===== config.mk =====
export PLATFORM = asap7
export DESIGN_NAME = ads_readout
export DESIGN_NICKNAME = d
export VERILOG_FILES = /design/src/rtl/ads_readout.sv
export SDC_FILE = /design/constraint.sdc
export NUM_CORES = 1
export LEC_CHECK = 0
export BUFFER_PORTS_ARGS = -buffer_cell BUFx2_ASAP7_75t_R
export CELL_PAD_IN_SITES_DETAIL_PLACEMENT = 1
export CELL_PAD_IN_SITES_GLOBAL_PLACEMENT = 1
export CORE_MARGIN = 1
export CORE_UTILIZATION = 40
export CORNER = WC
export CTS_BUF_LIST = BUFx4_ASAP7_75t_R BUFx8_ASAP7_75t_R BUFx16f_ASAP7_75t_R
export DETAILED_ROUTE_END_ITERATION = 10
export GPL_TIMING_DRIVEN = 0
export PLACE_DENSITY_LB_ADDON = 0.1
export SYNTH_ARGS = -nofsm -noshare
export SYNTH_HDL_FRONTEND = slang
export SYNTH_SLANG_ARGS = --single-unit
export TNS_END_PERCENT = 30

===== constraint.sdc =====
# times in ps, capacitances in fF
create_clock -name CLK_100M -period 450 [get_ports CLK_100M]
set_input_delay 22.5 -clock CLK_100M [delete_from_list [all_inputs] [get_ports CLK_100M]]
set_output_delay 22.5 -clock CLK_100M [all_outputs]
set_load 5 [all_outputs]

===== src/rtl/ads_readout.sv =====
// ADS serial ADC readout: one conversion per AFE_CLK rise, words streamed out with channel tags.
// Optional build macro ADS_TEST_PATTERN_EN replaces the captured word with {8'hA5, channel}.
module ads_readout #(
  parameter int unsigned CH_NUM     = 64,
  parameter int unsigned CH_W       = 6,
  parameter int unsigned DATA_W     = 16,
  parameter int unsigned T_SETTLE   = 30,
  parameter int unsigned T_CONV     = 4,
  parameter int unsigned T_BUSY_MAX = 40,
  parameter int unsigned SCLK_HALF  = 1
) (
  input  logic              CLK_100M,
  input  logic              CLK_RST_N,
  input  logic              ADS_INIT_OK,
  input  logic              SAMPLE_EN,
  input  logic              AFE_CLK,
  output logic              ADS_CONVST,
  input  logic              ADS_BUSY,
  output logic              ADS_CS_N,
  output logic              ADS_SCLK,
  input  logic              ADS_SDO,
  output logic [DATA_W-1:0] DOUT,
  output logic [CH_W-1:0]   DOUT_CH,
  output logic              DOUT_VALID,
  input  logic              DOUT_READY,
  output logic              FRAME_DONE,
  output logic              ERR_OVERRUN,
  output logic              ERR_TIMEOUT,
  output logic              ERR_DROP
);

  typedef enum logic [2:0] {
    StIdle, StArmed, StSettle, StConv, StWaitBusy, StShift, StStore
  } state_e;

  localparam logic [CH_W:0] CH_END  = CH_NUM[CH_W:0];
  localparam logic [CH_W:0] CH_LAST = CH_END - 1'b1;
  localparam logic [7:0] SETTLE_END = 8'(T_SETTLE - 1);
  localparam logic [7:0] CONV_END   = 8'(T_CONV - 1);
  localparam logic [7:0] BUSY_END   = 8'(T_BUSY_MAX - 1);
  localparam logic [7:0] HALF_END   = 8'(SCLK_HALF - 1);
  localparam logic [5:0] BIT_END    = 6'(DATA_W - 1);

  state_e            state_q, state_d;
  logic [7:0]        cnt_q, cnt_d;
  logic [5:0]        bit_q, bit_d;
  logic [CH_W:0]     ch_q, ch_d;
  logic              sclk_q, sclk_d;
  logic [DATA_W-1:0] data_q, data_d;
  logic [DATA_W-1:0] dout_q, dout_d;
  logic [CH_W-1:0]   dout_ch_q, dout_ch_d;
  logic              valid_q, valid_d;
  logic              frame_done_q, frame_done_d;
  logic              err_overrun_q, err_overrun_d;
  logic              err_timeout_q, err_timeout_d;
  logic              err_drop_q, err_drop_d;
  logic              se_q1, se_q2, afe_q1, afe_q2;
  logic              se_rise, afe_rise;
  logic [DATA_W-1:0] store_word;

  assign se_rise  = se_q1 & ~se_q2;
  assign afe_rise = afe_q1 & ~afe_q2;

`ifdef ADS_TEST_PATTERN_EN
  assign store_word = {8'hA5, 8'(ch_q[CH_W-1:0])};
`else
  assign store_word = data_q;
`endif

  always_comb begin
    state_d       = state_q;
    cnt_d         = cnt_q;
    bit_d         = bit_q;
    ch_d          = ch_q;
    sclk_d        = sclk_q;
    data_d        = data_q;
    dout_d        = dout_q;
    dout_ch_d     = dout_ch_q;
    valid_d       = valid_q;
    frame_done_d  = 1'b0;
    err_overrun_d = err_overrun_q;
    err_timeout_d = err_timeout_q;
    err_drop_d    = err_drop_q;

    if (valid_q && DOUT_READY) begin
      valid_d = 1'b0;
    end

    // Losing ADC configuration aborts the transaction; a pending output word is kept.
    if (!ADS_INIT_OK && (state_q != StIdle)) begin
      state_d = StIdle;
      sclk_d  = 1'b0;
    end else begin
      unique case (state_q)
        StIdle: begin
          if (se_rise && ADS_INIT_OK) begin
            state_d       = StArmed;
            ch_d          = '0;
            err_overrun_d = 1'b0;
            err_timeout_d = 1'b0;
            err_drop_d    = 1'b0;
          end
        end
        StArmed: begin
          if (afe_rise) begin
            cnt_d   = '0;
            state_d = (ch_q == CH_END) ? StIdle : StSettle;
          end
        end
        StSettle: begin
          if (cnt_q == SETTLE_END) begin
            cnt_d   = '0;
            state_d = StConv;
          end else begin
            cnt_d = cnt_q + 8'd1;
          end
        end
        StConv: begin
          if (cnt_q == CONV_END) begin
            cnt_d   = '0;
            state_d = StWaitBusy;
          end else begin
            cnt_d = cnt_q + 8'd1;
          end
        end
        StWaitBusy: begin
          if (!ADS_BUSY) begin
            cnt_d   = '0;
            bit_d   = '0;
            sclk_d  = 1'b0;
            state_d = StShift;
          end else if (cnt_q == BUSY_END) begin
            err_timeout_d = 1'b1;
            data_d        = '1;
            state_d       = StStore;
          end else begin
            cnt_d = cnt_q + 8'd1;
          end
        end
        StShift: begin
          if (cnt_q == HALF_END) begin
            cnt_d = '0;
            if (sclk_q) begin
              // Sample on the falling edge of SCLK, MSB first.
              sclk_d = 1'b0;
              data_d = {data_q[DATA_W-2:0], ADS_SDO};
              if (bit_q == BIT_END) begin
                state_d = StStore;
              end else begin
                bit_d = bit_q + 6'd1;
              end
            end else begin
              sclk_d = 1'b1;
            end
          end else begin
            cnt_d = cnt_q + 8'd1;
          end
        end
        StStore: begin
          if (!valid_q || DOUT_READY) begin
            dout_d    = store_word;
            dout_ch_d = ch_q[CH_W-1:0];
            valid_d   = 1'b1;
          end else begin
            err_drop_d = 1'b1;
          end
          ch_d = ch_q + 1'b1;
          if (ch_q == CH_LAST) begin
            frame_done_d = 1'b1;
            state_d      = StIdle;
          end else begin
            state_d = StArmed;
          end
        end
        default: state_d = StIdle;
      endcase
    end

    if (afe_rise && (state_q != StIdle) && (state_q != StArmed)) begin
      err_overrun_d = 1'b1;
    end
  end

  always_ff @(posedge CLK_100M or negedge CLK_RST_N) begin
    if (!CLK_RST_N) begin
      state_q       <= StIdle;
      cnt_q         <= '0;
      bit_q         <= '0;
      ch_q          <= '0;
      sclk_q        <= 1'b0;
      data_q        <= '0;
      dout_q        <= '0;
      dout_ch_q     <= '0;
      valid_q       <= 1'b0;
      frame_done_q  <= 1'b0;
      err_overrun_q <= 1'b0;
      err_timeout_q <= 1'b0;
      err_drop_q    <= 1'b0;
      se_q1         <= 1'b0;
      se_q2         <= 1'b0;
      afe_q1        <= 1'b0;
      afe_q2        <= 1'b0;
    end else begin
      state_q       <= state_d;
      cnt_q         <= cnt_d;
      bit_q         <= bit_d;
      ch_q          <= ch_d;
      sclk_q        <= sclk_d;
      data_q        <= data_d;
      dout_q        <= dout_d;
      dout_ch_q     <= dout_ch_d;
      valid_q       <= valid_d;
      frame_done_q  <= frame_done_d;
      err_overrun_q <= err_overrun_d;
      err_timeout_q <= err_timeout_d;
      err_drop_q    <= err_drop_d;
      se_q1         <= SAMPLE_EN;
      se_q2         <= se_q1;
      afe_q1        <= AFE_CLK;
      afe_q2        <= afe_q1;
    end
  end

  assign ADS_CONVST  = (state_q == StConv);
  assign ADS_CS_N    = (state_q != StShift);
  assign ADS_SCLK    = sclk_q;
  assign DOUT        = dout_q;
  assign DOUT_CH     = dout_ch_q;
  assign DOUT_VALID  = valid_q;
  assign FRAME_DONE  = frame_done_q;
  assign ERR_OVERRUN = err_overrun_q;
  assign ERR_TIMEOUT = err_timeout_q;
  assign ERR_DROP    = err_drop_q;

endmodule


==> key figures, run 1 <==
Setup path
  • CP max stage cell: DFFASRHQNx1
  • Crit-path max cell delay: 114 ps
  • CP delay by family, top: simple AND/OR/NAND/NOR gates
  • Worst endpoint required time: 514 ps
  • Critical Path End Type: register
  • CP Data Arrival Time: 512 ps
  • Critical path class: register to register
  • CP Cell Sequence: AND4x1, AND5x2, OR3x1, AO21x1, AND2x2, AO32x1, BUFx2
  • Startpoint types: register
  • Crit-path max FO: 4
  • CP bufs+invs: 1

Global routing
  • First-pass GRT wire length: 1.76 mm
  • Total track usage: 0.0754
  • Global route overflow: 0
  • Largest net degree at the start of global routing: 31
  • Vias in the first global route: 3662

Logic synthesis
  • Yosys reg bits: 72
  • Synth Warn #: 1
  • Cells after synthesis: 369
  • Avg Inst Size Synth: 0.148 um2
  • Sequential fraction of the synthesis area: 0.501
  • Count of cell types in the netlist: 38
  • Cell area after synthesis: 54.5 um2

Finish
  • Share of cells above drive strength 1: 0.364
  • Layout Nets: 547
  • Fill count: 941
  • Number of diodes: 0
  • Synthesis-to-layout area growth: 27.7%
  • Layout Utilization: 0.529

Clocking
  • TritonCTS clock tree: built
  • TritonCTS Sinks: 72
  • Total CTS buffers: 9
  • Clock Path Buffers: 2
  • CTS Root Cell: BUFx4
  • Worst-Skew Late Latency: 93 ps
  • H-tree depth: 3
  • Clk slew on worst S/H paths: 35 ps

Route
  • Via Count: 3886
  • M3 wire length: 571 um
  • WL M2: 419 um
  • M4 routed WL: 62 um
  • DRT Pass-1 Iters: 3
  • Vias per cell: 6.19
  • Drc violations: 0
  • Initial DRC Count: 36
  • Antenna-violating nets left: 0
  • Final wirelength: 1.09 mm
  • Wirelength per Cell: 1.73 um

STA
  • Fin. max-slew vios: 0
  • Hold WS: 10.2 ps
  • Worst-Margin Slew: 117 ps
  • RSZ-0062 raised after global routing: yes
  • Worst slew margin: 0.634
  • Clock skew: 5.87 ps
  • Crit path time final: 448 ps
  • Setup tns final: 0 ps
  • Achievable frequency: 2.23 GHz
  • Final period util: 0.996
  • Hold Violations, Final: 0
  • Count of final setup violators: 0

Worst hold path
  • Worst Hold Class: input pin to async pin

Status
  • Status: finished, final reports clean

Place
  • HPWL after DPL: 768 um
  • Number of buffers added on ports: 37
  • GP Congestion: 0.533

Die
  • Initial core utilization: 0.414
  • Core area: 132 um2
  • Die H: 13.7 um
  • Site Rows: 42
  • Die Area: 187 um2
  • Die Wd: 13.7 um
  • Io pins: 38

Power
  • Leak pwr: 751 nW
  • P per Cell Area: 8580 nW/um2
  • Flop pwr share: 0.352
  • Sw Pwr: 236 uW
  • Sw Share: 0.394
  • Tot Pwr: 597 uW
  • Maximum VDD drop: 2.56 mV
  • Clock Power Share: 0.171
  • Power share of the combinational group: 0.477
  • Power Internal: 361 uW

Job
  • Max Cap Viol: 0
repair_timing:
item | 4_1_cts | 5_1_grt
hold buffers | 14 | 2
hold endpoints to repair | 47 | 2
setup buffers | 21 | 13
gates resized for setup | 9 | 8
endpoints found under the setup margin | 46 | 39
pin swaps | 4 | 10
flip-flops by register name (all words and copies together) (netlist names), 3 cells and up:
register / flops
data_q: 16
state_q: 3
bit_q: 6
DOUT: 16
DOUT_CH: 6
ch_q: 7
cnt_q: 8
synthesized netlist by cell type:
cell type | count | share of area
AOI21x1 | 20 | 0.043
AND2x4 | 1 | 0.0027
BUFx2 | 13 | 0.017
OA21x2 | 35 | 0.066
OR2x4 | 1 | 0.0021
OR5x1 | 2 | 0.0043
NAND2x1 | 40 | 0.064
OR4x1 | 8 | 0.015
DFFASRHQNx1 | 72 | 0.50
AND5x1 | 3 | 0.0064
BUFx3 | 3 | 0.0048
OR2x2 | 6 | 0.0096
XNOR2x2 | 1 | 0.0029
NOR2x1 | 10 | 0.016
OAI21x1 | 6 | 0.013
AND3x4 | 2 | 0.0075
AND4x2 | 2 | 0.0043
AO221x1 | 1 | 0.0027
OA33x2 | 1 | 0.0027
XOR2x1 | 1 | 0.0032
AND2x2 | 11 | 0.018
AOI211x1 | 1 | 0.0032
OA211x2 | 4 | 0.0086
INVx2 | 2 | 0.0021
NAND2x2 | 1 | 0.0027
AND5x2 | 1 | 0.0053
AOI22x1 | 1 | 0.0027
OAI22x1 | 6 | 0.016
AND4x1 | 5 | 0.0094
INVx6 | 1 | 0.0021
OR3x1 | 11 | 0.018
BUFx4f | 2 | 0.0043
AO21x1 | 12 | 0.019
BUFx6f | 3 | 0.0080
INVx1 | 45 | 0.036
AO32x1 | 4 | 0.0086
TIEHIx1 | 1 | 0.00080
AND3x1 | 30 | 0.048
worst paths after layout:
check	from	end	slack (ps)	depth (start not counted)
setup / recovery	state_q[0]$_DFFE_PN0P_	state_q[2]$_DFFE_PN0P_	2	7
hold / removal	CLK_RST_N	DOUT[1]$_DFFE_PN0P_	10	5
setup reg to reg	state_q[0]$_DFFE_PN0P_	state_q[2]$_DFFE_PN0P_	2	7
hold reg to reg	se_q1$_DFF_PN0_	se_q2$_DFF_PN0_	73	1
max in group asynchronous	CLK_RST_N	DOUT_CH[2]$_DFFE_PN0P_	364	6
min in group CLK_100M	ADS_SDO	data_q[0]$_DFFE_PN0P_	12	5
per-stage QoR:
stage | area, um2 | setup WS [ps] | std cells
6_report | 69.6 | 1.86 | 628
2_1_floorplan | 57.6 | 4.66 | 440
3_5_place_dp | 63.4 | -30.3 | 563
4_1_cts | 68.2 | -5.37 | 614
3_3_place_gp | 62.8 | -27.2 | 561
5_1_grt | 69.6 | -9.81 | 628
area by class of cell:
class                      count  area, um2  share of cell area
inverter                      48       2.22              0.0318
buffer                        20       2.07              0.0297
clock buffer                  12       1.44              0.0207
multi-input combinational    227       23.5               0.337
sequential                    72       27.3               0.392
tap                           84       2.45              0.0352
timing repair buffer          89       7.23               0.104
clock inverter                 4      0.321             0.00461
tie                           72       3.15              0.0452
layout by cell type, fill, tap and decap left out, types with 11 or more instances in the layout:
master       count
BUFx2           88
DFFASRHQNx1     72
INVx1           44
OA21x2          35
TIEHIx1         72
OR3x1           11
NAND2x1         38
AO21x1          12
AND3x1          30
AOI21x1         20
logic make-up (layout without fill, tap and decap cells):
logic type      Yosys count  count (layout)  synth area share
compound gates           91              91             0.185
xor+xnor                  2               2           0.00615
other cells               1              72          0.000802
flops                    72              72             0.501
buf+inv                  69             173            0.0749
simple gates            134             134             0.233
power groups by stage:
| stage | combinational, mW | sequential [mW] | clock [mW] |
|---|---|---|---|
| 2_1_floorplan | 0.207 | 0.212 | 0 |
| 3_3_place_gp | 0.251 | 0.215 | 0 |
| 3_5_place_dp | 0.255 | 0.216 | 0 |
| 4_1_cts | 0.275 | 0.211 | 0.104 |
| 5_1_grt | 0.299 | 0.213 | 0.109 |
| 6_report | 0.285 | 0.210 | 0.102 |
routing by layer:
metal / GRT usage / vias to the layer above
M1: - / 1513
M2: 0.163 / 2183
M3: 0.158 / 152
M4: 0.0189 / 36
M5: 0.0298 / 2
M6: 0 / 0
M7: 0 / -
worst reg2reg max path: stages (launching register included):
cell	delay (ps)
DFFASRHQNx1	114
AND4x1	65
AND5x2	61
OR3x1	42
AO21x1	39
AND2x2	35
AO32x1	38
BUFx2	27
Power figures use the tool's default switching activity.
==> run 2, diff against run 1 <==
==> constraint.sdc (replaced) <==
# times in ps, capacitances in fF
create_clock -name CLK_100M -period 441 [get_ports CLK_100M]
set_input_delay 22.05 -clock CLK_100M [delete_from_list [all_inputs] [get_ports CLK_100M]]
set_output_delay 22.05 -clock CLK_100M [all_outputs]
set_load 5 [all_outputs]
==> key figures, run 2 (same netlist as run 1, synthesis figures left out) <==
Clocking
  • TritonCTS Sinks: 72 (unchanged)
  • H-tree depth: 3 (unchanged)
  • Clk slew on worst S/H paths: 34 ps (was 35 ps)
  • Worst-Skew Late Latency: 91 ps (was 93 ps)
  • CTS Root Cell: BUFx4 (unchanged)
  • Total CTS buffers: 9 (unchanged)
  • TritonCTS clock tree: built (unchanged)
  • Clock Path Buffers: 2 (unchanged)

Route
  • Initial DRC Count: 61 (was 36)
  • Antenna-violating nets left: 0 (unchanged)
  • Via Count: 3937 (was 3886)
  • DRT Pass-1 Iters: 2 (was 3)
  • Vias per cell: 6.23 (was 6.19)
  • Wirelength per Cell: 1.73 um (about the same)
  • Final wirelength: 1.10 mm (was 1.09 mm)
  • Drc violations: 0 (unchanged)

Power
  • Clock Power Share: 0.157 (was 0.171)
  • Sw Share: 0.390 (was 0.394)
  • Power share of the combinational group: 0.493 (was 0.477)
  • P per Cell Area: 8760 nW/um2 (was 8580 nW/um2)
  • Leak pwr: 761 nW (was 751 nW)
  • Sw Pwr: 239 uW (was 236 uW)
  • Power Internal: 373 uW (was 361 uW)
  • Maximum VDD drop: 2.98 mV (was 2.56 mV)
  • Flop pwr share: 0.350 (was 0.352)

Die
  • Io pins: 38 (unchanged)
  • Die Wd: 13.7 um (unchanged)
  • Site Rows: 42 (unchanged)
  • Die H: 13.7 um (unchanged)
  • Die Area: 187 um2 (unchanged)
  • Initial core utilization: 0.414 (unchanged)
  • Core area: 132 um2 (unchanged)

Setup path
  • RR Endpoint: cnt_q[7]$_DFFE_PN0P_ (was state_q[2]$_DFFE_PN0P_)
  • CP Cell Sequence: BUFx3, OR3x1, AO221x1, BUFx6f, OR5x1, XOR2x1, AND2x4 (was AND4x1, AND5x2, OR3x1, AO21x1, AND2x2, AO32x1, BUFx2)
  • Critical path class: register to register (unchanged)
  • Crit-path max FO: 8 (was 4)
  • Startpoint types: register (unchanged)
  • CP Data Arrival Time: 511 ps (was 512 ps)
  • CP startpoint: state_q[0]$_DFFE_PN0P_ (unchanged)
  • Worst endpoint required time: 506 ps (was 514 ps)
  • Worst Reg-to-Reg Cells: 7 (unchanged)
  • Reg2Reg Launch Point: state_q[0]$_DFFE_PN0P_ (unchanged)
  • Crit-path max cell delay: 120 ps (was 114 ps)
  • Worst Setup EP: cnt_q[7]$_DFFE_PN0P_ (was state_q[2]$_DFFE_PN0P_)
  • CP max stage cell: DFFASRHQNx1 (unchanged)
  • Critical Path End Type: register (unchanged)
  • Reg2reg setup slack: -4 ps (was 2 ps)

Global routing
  • First-pass GRT wire length: 1.78 mm (was 1.76 mm)
  • Vias in the first global route: 3742 (was 3662)
  • Total track usage: 0.0756 (was 0.0754)
  • Global route overflow: 0 (unchanged)
  • Largest net degree at the start of global routing: 26 (was 31)

STA
  • Hold Violations, Final: 0 (unchanged)
  • RSZ-0062 raised after global routing: yes (unchanged)
  • Worst slew margin: 0.452 (was 0.634)
  • Final period util: 1.01 (was 0.996)
  • Achievable frequency: 2.25 GHz (was 2.23 GHz)
  • Clock skew: 6.40 ps (was 5.87 ps)
  • Fin. max-slew vios: 0 (unchanged)
  • Hold WS: 5.30 ps (was 10.2 ps)
  • Crit path time final: 445 ps (was 448 ps)
  • Final worst setup slack: -4.34 ps (was 1.86 ps)
  • Count of final setup violators: 1 (was 0)
  • Worst-Margin Slew: 175 ps (was 117 ps)

Place
  • Placed cells: 563 (unchanged)
  • GP Congestion: 0.527 (was 0.533)
  • Dpl ws: -35.3 ps (was -30.3 ps)
  • Number of buffers added on ports: 37 (unchanged)
  • HPWL after DPL: 769 um (was 768 um)

Finish
  • Layout Nets: 552 (was 547)
  • Share of cells above drive strength 1: 0.372 (was 0.364)
  • Area of the multi-input gates: 23.3 um2 (was 23.5 um2)
  • Finished Layout Cells: 632 (was 628)
  • Synthesis-to-layout area growth: 28.1% (was 27.7%)
  • Register area: 27.3 um2 (unchanged)
  • Number of diodes: 0 (unchanged)
  • Most common cell after layout, fill and taps aside: BUFx2 (unchanged)
  • Most frequent cells in the layout: 87 x BUFx2, 72 x DFFASRHQNx1, 72 x TIEHIx1 (was 88 x BUFx2, 72 x DFFASRHQNx1, 72 x TIEHIx1)
  • Fill count: 923 (was 941)

Status
  • Status: finished, violations left (was finished, final reports clean)
  • Violated checks: setup timing

Job
  • Max Cap Viol: 0 (unchanged)

Worst hold path
  • Worst Hold Class: input pin to register (was input pin to async pin)
==> run 2: final cells by class <==
cell class / count / share of cell area
repair buffers: 95 / 0.112
inverters: 48 / 0.0319
plain buffers: 19 / 0.0290
flip-flops and latches: 72 / 0.391
clock buffers: 12 / 0.0196
tie cells: 72 / 0.0451
multi-input cells: 227 / 0.334
clock inverters: 3 / 0.00292
well taps: 84 / 0.0351
==> run 2: metal layers <==
metal,routed length (um),vias to the layer above,GRT usage
M1,-,1522,-
M2,440,2246,0.164
M3,563,133,0.160
M4,55,36,0.0172
M5,37,0,0.0280
M6,0,0,0
M7,0,-,0
==> run 2: what timing repair did <==
item,4_1_cts,5_1_grt
gates resized for setup,14,8
hold buffers,14,0
cloned,1,0
pin swaps,16,6
endpoints found under the hold margin,30,0
endpoints found under the setup margin,49,34
setup buffers,27,14
==> run 2: power by group through the flow <==
stage	combinational [mW]	sequential [mW]	clock [mW]
finish	0.302	0.214	0.0961
detailed placement	0.260	0.220	0
CTS	0.288	0.215	0.0976
floorplan	0.211	0.216	0
global route	0.317	0.217	0.103
global placement	0.257	0.220	0
==> run 2: stage by stage <==
stage | utilization | setup TNS, ps | instance area (um2) | total power, mW
4_1_cts | 0.522 | -7.81 | 68.7 | 0.601
6_report | 0.530 | -4.34 | 69.8 | 0.612
5_1_grt | 0.530 | -200 | 69.8 | 0.636
3_5_place_dp | 0.482 | -1195 | 63.4 | 0.481
2_1_floorplan | - | -22.8 | 57.7 | 0.427
3_3_place_gp | 0.477 | -1022 | 62.8 | 0.476
==> run 2: how the worst min path moves through the flow <==
stage	startpoint	to	slack [ps]	depth (start not counted)
after floorplan	CLK_RST_N	ADS_SCLK$_DFFE_PN0P_	-6	0
after detailed placement	SAMPLE_EN	se_q1$_DFF_PN0_	29	1
final	SAMPLE_EN	se_q1$_DFF_PN0_	5	4
after global placement	SAMPLE_EN	se_q1$_DFF_PN0_	29	1
after CTS	SAMPLE_EN	se_q1$_DFF_PN0_	3	4
after global routing	SAMPLE_EN	se_q1$_DFF_PN0_	0.3	4
==> run 2: worst max-delay path, delay by kind of cell, from the launching register on <==
kind | cells | cell delay [ps]
XOR/XNOR | 1 | 24
buffers and inverters | 2 | 79
flip-flops | 1 | 120
AO/OA/AOI/OAI | 1 | 53
AND/OR/NAND/NOR | 3 | 144
==> run 3, diff against run 2 <==
--- a/config.mk
+++ b/config.mk
@@ -5,6 +5,7 @@
 export SDC_FILE = /design/constraint.sdc
 export NUM_CORES = 1
 export LEC_CHECK = 0
+export ABC_AREA = 1
 export BUFFER_PORTS_ARGS = -buffer_cell BUFx2_ASAP7_75t_R
 export CELL_PAD_IN_SITES_DETAIL_PLACEMENT = 1
 export CELL_PAD_IN_SITES_GLOBAL_PLACEMENT = 1
==> key figures, run 3 <==
Status
  • Status: finished, final reports clean (was finished, violations left)

Place
  • Number of buffers added on ports: 36 (was 37)
  • HPWL after DPL: 930 um (was 769 um)
  • Dpl ws: -78.6 ps (was -35.3 ps)
  • Placed inst area: 72.7 um2 (was 63.4 um2)
  • GP Congestion: 0.558 (was 0.527)

Worst hold path
  • Worst Hold Class: input pin to register (unchanged)

STA
  • Clock skew: 6.02 ps (was 6.40 ps)
  • Hold Violations, Final: 0 (unchanged)
  • Final period util: 0.982 (was 1.01)
  • RSZ-0062 raised after global routing: yes (unchanged)
  • Worst-Margin Slew: 143 ps (was 175 ps)
  • Achievable frequency: 2.31 GHz (was 2.25 GHz)
  • Fin. max-slew vios: 0 (unchanged)
  • Count of final setup violators: 0 (was 1)
  • Crit path time final: 433 ps (was 445 ps)
  • Final worst setup slack: 7.95 ps (was -4.34 ps)
  • Worst slew margin: 0.554 (was 0.452)

Job
  • Max Cap Viol: 0 (unchanged)

Route
  • Antenna-violating nets left: 0 (unchanged)
  • Initial DRC Count: 87 (was 61)
  • Drc violations: 0 (unchanged)
  • Wirelength per Cell: 1.72 um (was 1.73 um)
  • M4 routed WL: 74 um (was 55 um)
  • Final wirelength: 1.29 mm (was 1.10 mm)
  • Vias per cell: 6.02 (was 6.23)
  • WL M2: 506 um (was 440 um)
  • DRT Pass-1 Iters: 2 (unchanged)
  • M3 wire length: 672 um (was 563 um)
  • Via Count: 4495 (was 3937)

Clocking
  • H-tree depth: 3 (unchanged)
  • Worst-Skew Late Latency: 92 ps (was 91 ps)
  • CTS Root Cell: BUFx4 (unchanged)
  • TritonCTS clock tree: built (unchanged)
  • Clock Path Buffers: 2 (unchanged)
  • TritonCTS Sinks: 72 (unchanged)
  • Clk slew on worst S/H paths: 34 ps (about the same)
  • Total CTS buffers: 9 (unchanged)

Finish
  • Most frequent cells in the layout: 83 x BUFx2, 72 x DFFASRHQNx1, 72 x TIEHIx1 (was 87 x BUFx2, 72 x DFFASRHQNx1, 72 x TIEHIx1)
  • Most common cell after layout, fill and taps aside: BUFx2 (unchanged)
  • Share of cells above drive strength 1: 0.263 (was 0.372)
  • Layout Nets: 659 (was 552)
  • Number of diodes: 0 (unchanged)
  • Final Cell Area: 79.2 um2 (was 69.8 um2)
  • Fill count: 1103 (was 923)
  • Synthesis-to-layout area growth: 24.9% (was 28.1%)

Setup path
  • Critical Path End Type: register (unchanged)
  • Crit-path max FO: 7 (was 8)
  • CP Data Arrival Time: 496 ps (was 511 ps)
  • Startpoint types: register (unchanged)
  • Reg2reg setup slack: 8 ps (was -4 ps)
  • Worst endpoint required time: 503 ps (was 506 ps)
  • Critical path class: register to register (unchanged)

Logic synthesis
  • Avg Inst Size Synth: 0.132 um2 (was 0.148 um2)
  • Cells after synthesis: 481 (was 369)
  • Main combinational cell family by area after synthesis: simple AND/OR/NAND/NOR gates (unchanged)
  • Post-synthesis async set-or-reset flop share: 1.00 (unchanged)
  • Sequential fraction of the synthesis area: 0.430 (was 0.501)
  • Yosys reg bits: 72 (unchanged)
  • Top cells by count, synth: 72 x DFFASRHQNx1, 68 x INVx1, 62 x AO21x1 (was 72 x DFFASRHQNx1, 45 x INVx1, 40 x NAND2x1)
  • Synth area leader: DFFASRHQNx1 (unchanged)
  • Synth Warn #: 1 (unchanged)
  • Top cells by area, synth: DFFASRHQNx1 43%, AO21x1 8.6%, NAND2x1 8.1% (was DFFASRHQNx1 50%, OA21x2 6.6%, NAND2x1 6.4%)
  • Adder-cell share of the synthesized area: 0 (unchanged)
  • Yosys top cell area share: 0.430 (was 0.501)
  • XOR/XNOR Fraction of Synth Area: 0.0101 (was 0.00615)
  • Main flop type after synthesis: DFFASRHQNx1 (unchanged)
  • Count of cell types in the netlist: 30 (was 38)
  • Top-count cell post-synth: DFFASRHQNx1 (unchanged)
  • Post-synthesis compound-gate area fraction: 0.192 (was 0.185)
  • Post-synthesis simple-gate area fraction: 0.280 (was 0.233)
  • Cell area after synthesis: 63.4 um2 (was 54.5 um2)

Die
  • Initial core utilization: 0.408 (was 0.414)
  • Io pins: 38 (unchanged)
  • Core area: 156 um2 (was 132 um2)
  • Die Wd: 14.6 um (was 13.7 um)
  • Die H: 14.6 um (was 13.7 um)
  • Die Area: 213 um2 (was 187 um2)
  • Site Rows: 46 (was 42)

Power
  • Maximum VDD drop: 1.75 mV (was 2.98 mV)
  • Sw Share: 0.425 (was 0.390)
  • Power share of the combinational group: 0.496 (was 0.493)
  • Clock Power Share: 0.148 (was 0.157)
  • Flop pwr share: 0.357 (was 0.350)
  • Leak pwr: 860 nW (was 761 nW)
  • Power Internal: 369 uW (was 373 uW)
  • P per Cell Area: 8130 nW/um2 (was 8760 nW/um2)
  • Sw Pwr: 274 uW (was 239 uW)

Global routing
  • Vias in the first global route: 4477 (was 3742)
  • Total track usage: 0.0769 (was 0.0756)
  • First-pass GRT wire length: 2.09 mm (was 1.78 mm)
  • Largest net degree at the start of global routing: 32 (was 26)
  • Global route overflow: 0 (unchanged)
[run 3: power by group through the flow]
| stage | combinational [mW] | sequential (mW) | clock [mW] |
|---|---|---|---|
| after floorplan | 0.238 | 0.230 | 0 |
| after global placement | 0.287 | 0.235 | 0 |
| after detailed placement | 0.291 | 0.236 | 0 |
| after CTS | 0.313 | 0.230 | 0.0969 |
| after global routing | 0.337 | 0.233 | 0.102 |
| final | 0.319 | 0.230 | 0.0950 |
[run 3: path summary, 6_finish.rpt]
path                                         from                endpoint  cells past startpoint
hold reg to reg                   se_q1$_DFF_PN0_         se_q2$_DFF_PN0_                      1
setup reg to reg           state_q[0]$_DFFE_PN0P_    cnt_q[5]$_DFFE_PN0P_                      8
hold / removal                            ADS_SDO   data_q[0]$_DFFE_PN0P_                      5
min in group asynchronous               CLK_RST_N  data_q[13]$_DFFE_PN0P_                      5
max in group asynchronous               CLK_RST_N     ch_q[0]$_DFFE_PN0P_                      6
setup / recovery           state_q[0]$_DFFE_PN0P_    cnt_q[5]$_DFFE_PN0P_                      8
[run 3: worst max-delay path, stage by stage, from the launching register on]
cell and delay [ps]:
DFFASRHQNx1 91, BUFx6f 33, BUFx3 41, AND4x2 75
INVx1 31, AND2x2 46, NAND2x2 37, OAI21x1 27
OAI21x1 20
[run 3: kinds of logic after synthesis]
logic type                count (synthesis)
and+or+nand+nor                         190
AOI/OAI and AO/OA                       119
buffers and inverters                    95
DFF                                      72
xor gates and xnor gates                  4
other                                     1
[run 3: per-stage QoR]
stage	utilization	hold WS (ps)	setup TNS [ps]	power, mW	instances
after global placement	0.463	28.8	-2712	0.522	680
final	0.509	7.78	0	0.644	747
after CTS	0.498	2.43	-15.2	0.640	731
after global routing	0.509	1.92	-68.0	0.672	747
after floorplan	-	-6.20	-746	0.468	552
after detailed placement	0.467	29.2	-2907	0.526	682
[run 3: final cells by class]
cell class,count,area (um2),area share
timing repair buffer,91,7.42,0.0937
buffer,17,2.04,0.0258
clock buffer,12,1.30,0.0164
clock inverter,3,0.219,0.00276
multi-input combinational,313,31.5,0.397
tie,72,3.15,0.0398
sequential,72,27.3,0.345
inverter,75,3.65,0.0460
tap,92,2.68,0.0339
[run 3: layer usage]
layer / up-vias / track usage / share of wire
M2: 2516 / 0.169 / 0.39
M6: 0 / 0 / 0
M4: 31 / 0.0163 / 0.058
M5: 0 / 0.0232 / 0.024
M7: - / 0 / 0
M1: 1801 / - / -
M3: 147 / 0.165 / 0.52
[run 3: repair_timing]
item	CTS	global route
gates resized for setup	18	18
hold endpoints to repair	41	1
setup buffers	22	15
endpoints found under the setup margin	61	57
hold buffers	15	1
pin swaps	10	9
